`src/rtl/blink_rate_decoder_if.sv`:
```
// Bus between the blinking-light source side and the rate decoder.
// The master drives tick and light_in and observes the measurement results.
interface blink_rate_decoder_if #(
    parameter int unsigned CNT_W = 4
);
    logic             tick;
    logic             light_in;
    logic [CNT_W-1:0] half_period;
    logic             period_valid;
    logic [3:0]       rate_code;
    logic             locked;
    logic             stalled;

    modport master (
        output tick,
        output light_in,
        input  half_period,
        input  period_valid,
        input  rate_code,
        input  locked,
        input  stalled
    );

    modport slave (
        input  tick,
        input  light_in,
        output half_period,
        output period_valid,
        output rate_code,
        output locked,
        output stalled
    );
endinterface

```
`src/rtl/blink_rate_decoder.sv`:
```
// Recovers the programmed blink rate from a light waveform: measures ticks between
// light edges, decodes the half-period to a one-hot rate, and flags lock and stall.
module blink_rate_decoder #(
    parameter int unsigned CNT_W     = 4,
    parameter int unsigned MAX_TICKS = 15
) (
    input logic                 clk,
    input logic                 rst,
    blink_rate_decoder_if.slave bus
);

    typedef enum logic [0:0] {StIdle, StCount} state_e;

    localparam logic [CNT_W-1:0] LastCnt = CNT_W'(MAX_TICKS - 1);

    state_e           state_q, state_d;
    logic [CNT_W-1:0] cnt_q, cnt_d;
    logic             light_d_q;
    logic [CNT_W-1:0] half_period_q, half_period_d;
    logic             valid_q, valid_d;
    logic [3:0]       rate_q, rate_d;
    logic             locked_q, locked_d;
    logic             stalled_q, stalled_d;
    // A capture has happened since the last arm from idle; gates lock detection.
    logic             have_cap_q, have_cap_d;

    logic             light_edge;
    logic [CNT_W-1:0] close_val;

    function automatic logic [3:0] decode(input logic [CNT_W-1:0] v);
        logic [3:0] r;
        r = 4'b0000;
        if (v == CNT_W'(1)) r = 4'b0001;
        if (v == CNT_W'(2)) r = 4'b0010;
        if (v == CNT_W'(4)) r = 4'b0100;
        if (v == CNT_W'(8)) r = 4'b1000;
        return r;
    endfunction

    assign light_edge = bus.light_in ^ light_d_q;
    // A tick landing on the closing edge still belongs to the interval being closed.
    assign close_val  = cnt_q + {{(CNT_W-1){1'b0}}, bus.tick};

    // Next-state logic: measurement FSM, capture and flag updates.
    always_comb begin
        state_d       = state_q;
        cnt_d         = cnt_q;
        half_period_d = half_period_q;
        valid_d       = 1'b0;
        rate_d        = rate_q;
        locked_d      = locked_q;
        stalled_d     = stalled_q;
        have_cap_d    = have_cap_q;
        unique case (state_q)
            StIdle: begin
                cnt_d = '0;
                if (light_edge) begin
                    state_d    = StCount;
                    stalled_d  = 1'b0;
                    have_cap_d = 1'b0;
                end
            end
            StCount: begin
                if (light_edge) begin
                    cnt_d = '0;
                    // Zero-tick intervals are glitches: restart counting only.
                    if (close_val != '0) begin
                        half_period_d = close_val;
                        rate_d        = decode(close_val);
                        valid_d       = 1'b1;
                        locked_d      = have_cap_q && (close_val == half_period_q);
                        have_cap_d    = 1'b1;
                    end
                end else if (bus.tick) begin
                    if (cnt_q == LastCnt) begin
                        state_d   = StIdle;
                        cnt_d     = '0;
                        stalled_d = 1'b1;
                        locked_d  = 1'b0;
                    end else begin
                        cnt_d = cnt_q + CNT_W'(1);
                    end
                end
            end
            default: state_d = StIdle;
        endcase
    end

    // State register with synchronous reset.
    always_ff @(posedge clk) begin
        if (rst) begin
            state_q       <= StIdle;
            cnt_q         <= '0;
            light_d_q     <= 1'b0;
            half_period_q <= '0;
            valid_q       <= 1'b0;
            rate_q        <= 4'b0000;
            locked_q      <= 1'b0;
            stalled_q     <= 1'b0;
            have_cap_q    <= 1'b0;
        end else begin
            state_q       <= state_d;
            cnt_q         <= cnt_d;
            light_d_q     <= bus.light_in;
            half_period_q <= half_period_d;
            valid_q       <= valid_d;
            rate_q        <= rate_d;
            locked_q      <= locked_d;
            stalled_q     <= stalled_d;
            have_cap_q    <= have_cap_d;
        end
    end

    assign bus.half_period  = half_period_q;
    assign bus.period_valid = valid_q;
    assign bus.rate_code    = rate_q;
    assign bus.locked       = locked_q;
    assign bus.stalled      = stalled_q;

endmodule

```
`src/flat_wrapper.sv`:
```
// flat-port wrapper written by rule: the top's interface ports become plain ports
module blink_rate_decoder_flat 
#(
    parameter int unsigned CNT_W     = 4,
    parameter int unsigned MAX_TICKS = 15
)
  (clk, rst, bus_tick, bus_light_in, bus_half_period, bus_period_valid, bus_rate_code, bus_locked, bus_stalled);
  blink_rate_decoder_if #(.CNT_W(CNT_W)) bus_i ();
  input logic clk;
  input logic rst;
  input wire logic [$bits(bus_i.tick)-1:0] bus_tick;
  input wire logic [$bits(bus_i.light_in)-1:0] bus_light_in;
  output wire logic [$bits(bus_i.half_period)-1:0] bus_half_period;
  output wire logic [$bits(bus_i.period_valid)-1:0] bus_period_valid;
  output wire logic [$bits(bus_i.rate_code)-1:0] bus_rate_code;
  output wire logic [$bits(bus_i.locked)-1:0] bus_locked;
  output wire logic [$bits(bus_i.stalled)-1:0] bus_stalled;
  assign bus_i.tick = bus_tick;
  assign bus_i.light_in = bus_light_in;
  assign bus_half_period = bus_i.half_period;
  assign bus_period_valid = bus_i.period_valid;
  assign bus_rate_code = bus_i.rate_code;
  assign bus_locked = bus_i.locked;
  assign bus_stalled = bus_i.stalled;
  blink_rate_decoder #(.CNT_W(CNT_W), .MAX_TICKS(MAX_TICKS)) u_core (.clk(clk), .rst(rst), .bus(bus_i));
endmodule
```
`config.mk`:
```
export PLATFORM = ihp-sg13g2
export DESIGN_NAME = blink_rate_decoder_flat
export DESIGN_NICKNAME = d
export VERILOG_FILES = /design/src/rtl/blink_rate_decoder_if.sv /design/src/rtl/blink_rate_decoder.sv /design/src/flat_wrapper.sv
export SDC_FILE = /design/constraint.sdc
export NUM_CORES = 1
export LEC_CHECK = 0
export BUFFER_PORTS_ARGS = -buffer_cell sg13g2_buf_2
export CAP_MARGIN = 40
export CORE_AREA = 17 17 80 83
export CTS_CLUSTER_DIAMETER = 150
export DETAILED_ROUTE_END_ITERATION = 6
export DIE_AREA = 0 0 97 100
export PLACE_DENSITY = 0.71
export SETUP_SLACK_MARGIN = 0.05
export SYNTH_ARGS = -nofsm -noshare
export SYNTH_HDL_FRONTEND = slang
export SYNTH_SLANG_ARGS = --single-unit
```
`constraint.sdc`:
```
create_clock -name clk -period 2.4 [get_ports clk]
set_input_delay 0.48 -clock clk [delete_from_list [all_inputs] [get_ports clk]]
set_output_delay 0.48 -clock clk [all_outputs]
set_load 0.005 [all_outputs]
```
==> results of run 1 <==
[power by group through the flow]
stage | Clock (uW) | Sequential, uW | Combinational, uW
2_1_floorplan | 0 | 427 | 35.5
3_3_place_gp | 0 | 428 | 45.9
3_5_place_dp | 0 | 429 | 47.0
4_1_cts | 114 | 422 | 47.2
5_1_grt | 126 | 422 | 54.5
6_report | 109 | 422 | 46.9
[sequential cells by signal, summed over array words and instances (netlist names)]
register and cells:
u_core.light_d_q 1, u_core.bus.stalled 1, u_core.cnt_q 4, u_core.state_q 1
u_core.bus.half_period 4, u_core.bus.locked 1, u_core.have_cap_q 1, u_core.bus.period_valid 1
u_core.bus.rate_code 4
[placed cells by master (no fill, tap or decap), drive strengths merged]
| cell | count |
|---|---|
| a21oi | 7 |
| a221oi | 2 |
| a22oi | 4 |
| and2 | 2 |
| and4 | 2 |
| buf | 27 |
| dfrbpq | 18 |
| inv | 4 |
| mux2 | 2 |
| nand2 | 9 |
| nand2b | 3 |
| nand3 | 7 |
| nand3b | 2 |
| nand4 | 1 |
| nor2 | 12 |
| nor2b | 13 |
| nor3 | 9 |
| nor4 | 1 |
| o21ai | 5 |
| or2 | 3 |
| or3 | 1 |
| tiehi | 18 |
| xnor2 | 5 |
| xor2 | 3 |
[synthesized netlist by cell type, types with 3 or more instances]
master,instances
xnor2_1,5
nor3_1,6
nor2b_1,12
o21ai_1,5
nor3_2,3
buf_1,3
or2_1,3
a22oi_1,4
nand2b_1,3
nor2_1,12
dfrbpq_1,18
nand2_1,9
a21oi_1,7
nand3_1,7
xor2_1,3
[worst max path at each step]
stage	to	cells past startpoint
2_1_floorplan	u_core.bus.rate_code[3]$_SDFFE_PP0P_	6
3_3_place_gp	u_core.bus.half_period[0]$_SDFFE_PP0P_	7
3_5_place_dp	u_core.bus.half_period[0]$_SDFFE_PP0P_	7
4_1_cts	u_core.bus.half_period[0]$_SDFFE_PP0P_	7
5_1_grt	u_core.bus.half_period[3]$_SDFFE_PP0P_	7
6_report	u_core.bus.half_period[1]$_SDFFE_PP0P_	7
[logic make-up after synthesis]
| logic type | Yosys count |
|---|---|
| AOI/OAI and AO/OA | 18 |
| xor gates and xnor gates | 8 |
| buffers and inverters | 10 |
| DFF | 18 |
| muxes | 2 |
| other | 1 |
| and+or+nand+nor | 65 |
[layer usage]
layer   vias to the layer above  wire [um]  GRT usage [%]
Metal1                      487          -              -
Metal2                      395       1710           15.8
Metal3                       23       1360           7.52
Metal4                        0        132              0
Metal5                        -          0              0
[worst reg2reg max path: stages, from the launching register on]
cell      delay, ns
dfrbpq_1       0.21
buf_1          0.18
xor2_1         0.14
a221oi_1       0.21
nand4_1        0.17
a221oi_1       0.14
mux2_1         0.13
[metrics by stage]
step | setup WS [ns] | cells | utilization, % | hold WS, ns
after floorplan | 1.14 | 139 | - | 0.262
after global placement | 0.866 | 153 | 56.9 | 0.281
after detailed placement | 0.785 | 153 | 56.9 | 0.278
after CTS | 0.987 | 160 | 58.4 | 0.295
after global routing | 0.867 | 160 | 58.4 | 0.333
final | 0.967 | 160 | 58.4 | 0.295
[area by class of cell]
class / count / share of cell area [%]
Clock buffer: 5 / 2.06
Clock inverter: 2 / 0.494
Inverter: 2 / 0.494
Multi-Input combinational cell: 93 / 42.6
Sequential cell: 18 / 40.0
Tie cell: 18 / 5.93
Timing Repair Buffer: 22 / 8.40
==> results.cfg, run 1 <==
[grt]
grt_antenna_before_repair = 0
grt_remaining_overflow = 0
track_usage_pct = 5.50
first_global_vias = 895
grt_pass1_wl_um = 5550
grt_start_max_net_pins = 9

[sta]
final-hold-violation-count = 0
worstMarginPinSlew_ns = 0.242
fmax_mhz = 698
rsz0062_at_grt = false
finalCriticalPeriod_ns = 1.43
max_slew_margin_pct = 90.4
fin_setup_tns_ns = 0
period_share_pct = 59.7
finClkSkew_ns = 0.0109
final_max_slew_viol_count = 0
setup_viol = 0
drv_fanout = 0

[clocking]
hold_buffers = 0
cts_root_buf = buf_2
postCtsSetupRepairBufs = 0
clk_latency_ns = 0.19
cts_buffers = 5
cts-htree-levels = 2
cts_tree = done
clock-sinks = 18
cts-resized-gates = 0
path_clk_slew_ns = 0.06
cts.path.max_buffers = 2

[worst_setup_path]
end_kind = register
r2r_cells = 6
start_kind = primary input
path_cells = buf_2 > and4_2 > a22oi_1 > nand3_1 > buf_1 > nor2b_1 > nor3_1
critPathKind = primary input to register
cpPeakStageDelay_ns = 0.25
path_delay_family = simple AND/OR/NAND/NOR gates
worstSetupStartpoint = bus_tick
crit_required_ns = 2.46
critPathSlowestCell = nand3_1
r2r_end = u_core.bus.locked$_SDFFE_PP0P_
rrSetupSlack_ns = 1.10
crit_fanout = 8
worst-path-buf-inv = 2
rr_startpoint = u_core.cnt_q[3]$_SDFFE_PP0P_
critPathArrivalTime_ns = 1.49

[power]
seqPwrFrac_pct = 73.0
p_leak_uw = 0.103
power_uw = 578
p_sw_uw = 98.7
intPower_uw = 479
sw_frac_of_total_pct = 17.1
p_comb_share_pct = 8.1
pwr-share-clk_pct = 18.9
power.density_nw_per_um2 = 262
peakVddDrop_uv = 1400

[hold_path]
worstHoldStart = u_core.have_cap_q$_SDFFE_PP0P_
min_to = u_core.have_cap_q$_SDFFE_PP0P_
holdPathStages = 2
hold_class = register to register

[synthesis]
synth-xor-area-share_pct = 5.97
synth_top_area_share_pct = 45.3
synthTopCellsByArea = dfrbpq_1 (45%), nor2b_1 (5.6%), nor2_1 (4.5%)
synth-main-ff-cell = dfrbpq_1
synth-seq-cells = 18
synth_comb_area_leader = simple AND/OR/NAND/NOR gates
synth_compound_area_share_pct = 9.32
synthSimpleGateAreaFrac_pct = 31.1
synth_area_um2 = 1950
yosysSeqAreaShare_pct = 45.3
yosys_warnings = 1
synth_cells = 122
synthMuxAreaShare_pct = 1.87
ys_types = 30
synth_area_per_cell_um2 = 15.9
yosysTopAreaCell = dfrbpq_1

[cells_and_area]
area_growth_pct = 13.2
nets = 164
design_area_um2 = 2200
multi_input_area_um2 = 938
diodes = 0
drive_gt1_share_pct = 15.0
nFillCells = 227
regArea_um2 = 882

[routing]
firstDrtPassIters = 4
first_iter_violations = 131
drt-total-wl_um = 3210
wl_per_cell_um = 20.0
drc = 0
via_per_inst = 5.66
vias = 905
antenna_left = 0

[floorplan]
taps = 0
die_area_um2 = 9700
rows = 16
ios = 15
die_h_um = 100
start_util_pct = 51.5
fp.dieW_um = 97
core_um2 = 3770

[place]
dp_hpwl_um = 2540
place_area_um2 = 2150
gp_congestion = 0.460
buffer_ports.inserted = 14

[outcome]
status = completed

[run]
maxCapViolations = 0
Power figures use the tool's default switching activity.
==> run 2: changes to the inputs <==
Settings changed: ABC_AREA set to 1, PLACE_DENSITY 0.71 to 0.66.
Clock period 2.4 ns to 1.5 ns, I/O delays scaled along.
==> run 2 against run 1 <==
  * Combinational power rose by 19%
  * Power rose by 54%
  * Die area stayed put
  * Sequential share of layout area up 2.9 points
  * Flip-flop and latch count unchanged
  * First-iteration DRC count decreased by 67%
  * Core utilization decreased by 3.8 points
  * Routed wire length fell by 13%
  * Non-clock buffer count down 3
  * Clock power increased by 58%
  * Cell area is 6.5% lower
  * Critical endpoint is now u_core.bus.half_period[3]$_SDFFE_PP0P_
==> results.cfg, run 2 <==
[sta]
max_slew_margin_pct = 92.1
finClkSkew_ns = 0.00894
finalCriticalPeriod_ns = 1.27
final_max_slew_viol_count = 0
fmax_mhz = 786
fin_setup_tns_ns = 0
rsz0062_at_grt = false
worstMarginPinSlew_ns = 0.199
setup_slack_ns = 0.227
drv_fanout = 0
setup_viol = 0
period_share_pct = 84.9
final-hold-violation-count = 0

[cells_and_area]
final_common_cell = nand2_1
nets = 164
drive_gt1_share_pct = 15.0
stdcell_count = 160
area_growth_pct = 18.1
diodes = 0
mostFrequentLayoutCells = nand2_1 (30), buf_2 (20), tiehi (18)

[synthesis]
yosysMostFrequentCell = nand2_1
synth_area_per_cell_um2 = 14.7
yosys-top-cells-count = nand2_1 (30), dfrbpq_1 (18), inv_1 (14), a21oi_1 (13), nor2_1 (10)
synth_top_area_share_pct = 50.6
synth_area_um2 = 1740
yosys_warnings = 1
synth-seq-cells = 18
synth-main-ff-cell = dfrbpq_1
yosysSeqAreaShare_pct = 50.6
synth_cells = 119
yosysTopAreaCell = dfrbpq_1
synthTopCellsByArea = dfrbpq_1 (51%), nand2_1 (12%), a21oi_1 (6.8%)
ys_types = 19

[power]
sw_frac_of_total_pct = 16.0
peakVddDrop_uv = 5700
p_leak_uw = 0.113
p_comb_share_pct = 6.3
p_sw_uw = 143
power.density_nw_per_um2 = 433
pwr-share-clk_pct = 19.2
intPower_uw = 749
seqPwrFrac_pct = 74.5

[routing]
wl_metal4_um = 33
wl_per_cell_um = 17.5
antenna_left = 0
vias = 786
via_per_inst = 4.91
wl_metal3_um = 1200
first_iter_violations = 43
metal2Wirelength_um = 1560
firstDrtPassIters = 4
drc = 0
drt-total-wl_um = 2800

[place]
buffer_ports.inserted = 14
pre_cts_slack_ns = 0.0968
dp_hpwl_um = 2330
dp_cells = 153
gp_congestion = 0.451

[grt]
grt_remaining_overflow = 0
first_global_vias = 826
grt_antenna_before_repair = 0
grt_pass1_wl_um = 4790
track_usage_pct = 4.61
grt_start_max_net_pins = 9

[clocking]
clk_latency_ns = 0.19
cts.path.max_buffers = 2
cts_tree = done
cts_buffers = 5
path_clk_slew_ns = 0.06
cts-htree-levels = 2
cts_root_buf = buf_2
clock-sinks = 18

[floorplan]
die_h_um = 100
start_util_pct = 46.2
die_area_um2 = 9700
rows = 16
taps = 0
ios = 15
fp.dieW_um = 97
core_um2 = 3770

[worst_setup_path]
crit_fanout = 8
worstSetupStartpoint = u_core.cnt_q[0]$_SDFFE_PP0P_
critPathArrivalTime_ns = 1.33
rr_startpoint = u_core.cnt_q[0]$_SDFFE_PP0P_
end_kind = register
start_kind = register
critPathKind = register to register
crit_required_ns = 1.55

[outcome]
status = completed

[hold_path]
worstHoldStart = rst
hold_class = primary input to register

[run]
maxCapViolations = 0
run 2: cell count changes in the layout (fill, tap and decap cells not counted), sizes merged, moves of 2 or more:
cell and change:
and2 -2, o21ai -3, a21oi +6, or2 -3, and4 -2, nor2b -11
nand2 +22, mux2 -2, a22oi -4, nor3 -5, inv +12, nand3b -2
buf -3
run 2: per-layer routing:
layer | part of all wire [%] | GRT usage (%) | up-vias
Metal1 | - | - | 455
Metal2 | 56 | 12.3 | 321
Metal3 | 43 | 6.99 | 10
Metal4 | 1.2 | 0 | 0
Metal5 | 0 | 0 | -
run 2: cell families (layout without fill, tap and decap cells):
family / Yosys count / count (layout) / synth area share (%)
AOI/OAI and AO/OA: 17 / 17 / 9.47
xor gates and xnor gates: 7 / 7 / 5.83
buffers and inverters: 16 / 40 / 6.14
DFF: 18 / 18 / 50.6
other: 1 / 18 / 0.416
and+or+nand+nor: 60 / 60 / 27.6
run 2: cell type report:
type	count	area [um^2]
tie cells	18	131
fillers	224	1710
clock inverters	2	10.9
multi-input cells	84	748
flip-flops and latches	18	884
repair buffers	19	165
inverters	14	76.2
clock buffers	5	45.4
run 2: per-stage QoR:
| step | hold WS [ns] | instance area (um^2) | util, % | total power (uW) |
|---|---|---|---|---|
| finish | 0.282 | 2060 | 54.6 | 892 |
| global route | 0.271 | 2060 | 54.6 | 930 |
| CTS | 0.272 | 2060 | 54.5 | 900 |
| detailed placement | 0.294 | 2000 | 53.0 | 730 |
| global placement | 0.297 | 2000 | 53.0 | 729 |
| floorplan | 0.278 | 1870 | - | 713 |
run 2: power groups by stage:
stage / clock (uW) / sequential (uW) / combinational (uW)
detailed placement: 0 / 675 / 55.8
global route: 202 / 663 / 65.3
global placement: 0 / 674 / 54.6
floorplan: 0 / 674 / 39.4
CTS: 180 / 663 / 55.9
finish: 172 / 664 / 55.9
run 2: repair_timing:
action                                  in CTS  in global routing
endpoints found under the setup margin       0                  1
hold buffers                                 0                  0
setup buffers                                0                  0
gates resized for setup                      0                  1
run 2: path summary, 6_finish.rpt:
path / endpoint / slack (ns) / depth (start not counted)
hold reg to reg: u_core.bus.rate_code[1]$_SDFFE_PP0P_ / 0.31 / 2
setup reg to reg: u_core.bus.half_period[3]$_SDFFE_PP0P_ / 0.23 / 9
setup / recovery: u_core.bus.half_period[3]$_SDFFE_PP0P_ / 0.23 / 9
hold / removal: u_core.bus.half_period[0]$_SDFFE_PP0P_ / 0.28 / 2
run 2: worst max-delay path: stages (launching register included):
cell and delay [ns]:
dfrbpq_1 0.28, nand2_2 0.09, nor2_2 0.08, nand2b_2 0.13, nand3_1 0.12, nand3_1 0.07
buf_2 0.13, buf_1 0.11, nand2_1 0.06, a21oi_1 0.08
==> run 3: changes to the inputs <==
Clock period 1.5 ns to 1.2 ns, I/O delays scaled along.
==> run 3 against run 2 <==
  * Via count increased by 11%
  * Hold slack got worse by 0.070 ns
  * Flip-flop and latch count unchanged
  * Die area unchanged
  * Global-route usage about the same
  * Power increased by 27%
  * First-iteration DRC count increased by 37%
  * Critical path depth unchanged
  * Cell area increased by 5.8%
==> results.cfg, run 3 (synthesized netlist as in run 2, its figures left out) <==
[worst_setup_path]
critPathArrivalTime_ns = 1.19
critPathKind = register to register
r2r_end = u_core.bus.locked$_SDFFE_PP0P_
r2r_cells = 9
cpPeakStageDelay_ns = 0.21
start_kind = register
critPathSlowestCell = dfrbpq_2
crit_required_ns = 1.27
end_kind = register
path_cells = buf_2 > xor2_1 > a21oi_1 > nand3_1 > nand3_1 > buf_2 > nand2_2 > nand2_2 > nor2b_2
crit_fanout = 5
rrSetupSlack_ns = 0.07
worstSetupStartpoint = u_core.cnt_q[0]$_SDFFE_PP0P_
rr_startpoint = u_core.cnt_q[0]$_SDFFE_PP0P_

[clocking]
cts_tree = done
cts_buffers = 5
cts.path.max_buffers = 2
path_clk_slew_ns = 0.07
clock-sinks = 18
clk_latency_ns = 0.19
cts-htree-levels = 2
cts_root_buf = buf_2

[grt]
grt_remaining_overflow = 0
grt_start_max_net_pins = 9
first_global_vias = 874
grt_antenna_before_repair = 0
grt_pass1_wl_um = 4770
track_usage_pct = 4.64

[hold_path]
min_to = u_core.state_q$_SDFF_PP0_
holdPathStages = 2
worstHoldStart = rst
hold_class = primary input to register

[sta]
worstMarginPinSlew_ns = 0.195
rsz0062_at_grt = true
max_slew_margin_pct = 92.2
fmax_mhz = 888
final_max_slew_viol_count = 0
finClkSkew_ns = 0.0127
drv_fanout = 0
period_share_pct = 93.8
final-hold-violation-count = 0
finalCriticalPeriod_ns = 1.13
setup_viol = 0

[floorplan]
taps = 0
ios = 15
die_h_um = 100
fp.dieW_um = 97
start_util_pct = 46.2
core_um2 = 3770
die_area_um2 = 9700
rows = 16

[place]
gp_congestion = 0.451
place_area_um2 = 2050
dp_hpwl_um = 2280
buffer_ports.inserted = 14
dp_cells = 160

[cells_and_area]
mostFrequentLayoutCells = nand2_1 (26), buf_2 (23), tiehi (18)
stdcell_count = 172
design_area_um2 = 2180
drive_gt1_share_pct = 20.3
final_common_cell = nand2_1
area_growth_pct = 25.0
nets = 176
diodes = 0

[routing]
wl_per_cell_um = 16.8
metal2Wirelength_um = 1610
drc = 0
vias = 875
drt-total-wl_um = 2890
first_iter_violations = 59
firstDrtPassIters = 4
wl_metal3_um = 1250
wl_metal4_um = 27
antenna_left = 0
via_per_inst = 5.09

[power]
peakVddDrop_uv = 4250
p_leak_uw = 0.106
power.density_nw_per_um2 = 519

[run]
maxCapViolations = 0

[outcome]
status = completed
-- run 3: cell count changes in the layout (fill, tap and decap cells not counted), sizes merged --
| cell | change |
|---|---|
| buf | +12 |
-- run 3: cell type report --
class | instances | area [um^2]
Multi-Input combinational cell | 84 | 771
Clock inverter | 2 | 10.9
Fill cell | 222 | 1590
Sequential cell | 18 | 887
Timing Repair Buffer | 31 | 258
Clock buffer | 5 | 45.4
Inverter | 14 | 76.2
Tie cell | 18 | 131
-- run 3: where the power goes --
group,internal (uW),switching (uW)
Clock,87.9,134
Combinational,30.5,49.0
Sequential,824,5.58
-- run 3: metal layers --
layer	track usage [%]	up-vias	share of wire, %
Metal2	12.0	382	56
Metal4	0	2	0.94
Metal3	7.25	10	43
Metal5	0	-	0.10
Metal1	-	481	-
-- run 3: what timing repair did --
item / in CTS / in global routing
endpoints found under the setup margin: 8 / 9
endpoints found under the hold margin: 0 / 0
setup buffers: 0 / 5
resized for setup: 2 / 9
hold buffers: 0 / 0
pin swaps: 1 / 4
-- run 3: how the worst max path moves through the flow --
stage / endpoint / slack [ns] / depth (start not counted)
2_1_floorplan: u_core.bus.locked$_SDFFE_PP0P_ / 0.11 / 9
3_3_place_gp: u_core.bus.half_period[3]$_SDFFE_PP0P_ / 0.03 / 8
3_5_place_dp: u_core.bus.half_period[2]$_SDFFE_PP0P_ / -0.03 / 8
4_1_cts: u_core.bus.rate_code[3]$_SDFFE_PP0P_ / 0.06 / 7
5_1_grt: u_core.bus.rate_code[2]$_SDFFE_PP0P_ / -0.02 / 8
6_report: u_core.bus.locked$_SDFFE_PP0P_ / 0.07 / 9
-- run 3: metrics by stage --
step / utilization [%] / hold WS, ns / setup WS, ns / TNS (ns) / power [uW]
final: 57.7 / 0.213 / 0.0740 / 0 / 1130
after CTS: 56.0 / 0.209 / 0.0551 / 0 / 1130
after global routing: 57.7 / 0.200 / -0.0167 / -0.0483 / 1180
after detailed placement: 54.4 / 0.291 / -0.0302 / -0.120 / 917
after global placement: 54.4 / 0.289 / 0.0300 / 0 / 916
after floorplan: - / 0.278 / 0.112 / 0 / 891
-- run 3: worst max-delay path, delay by kind of cell, from the launching register on --
family	cells	cell delay, ns
compound gates	1	0.10
xor+xnor	1	0.11
buf+inv	2	0.21
flops	1	0.21
simple gates	5	0.38
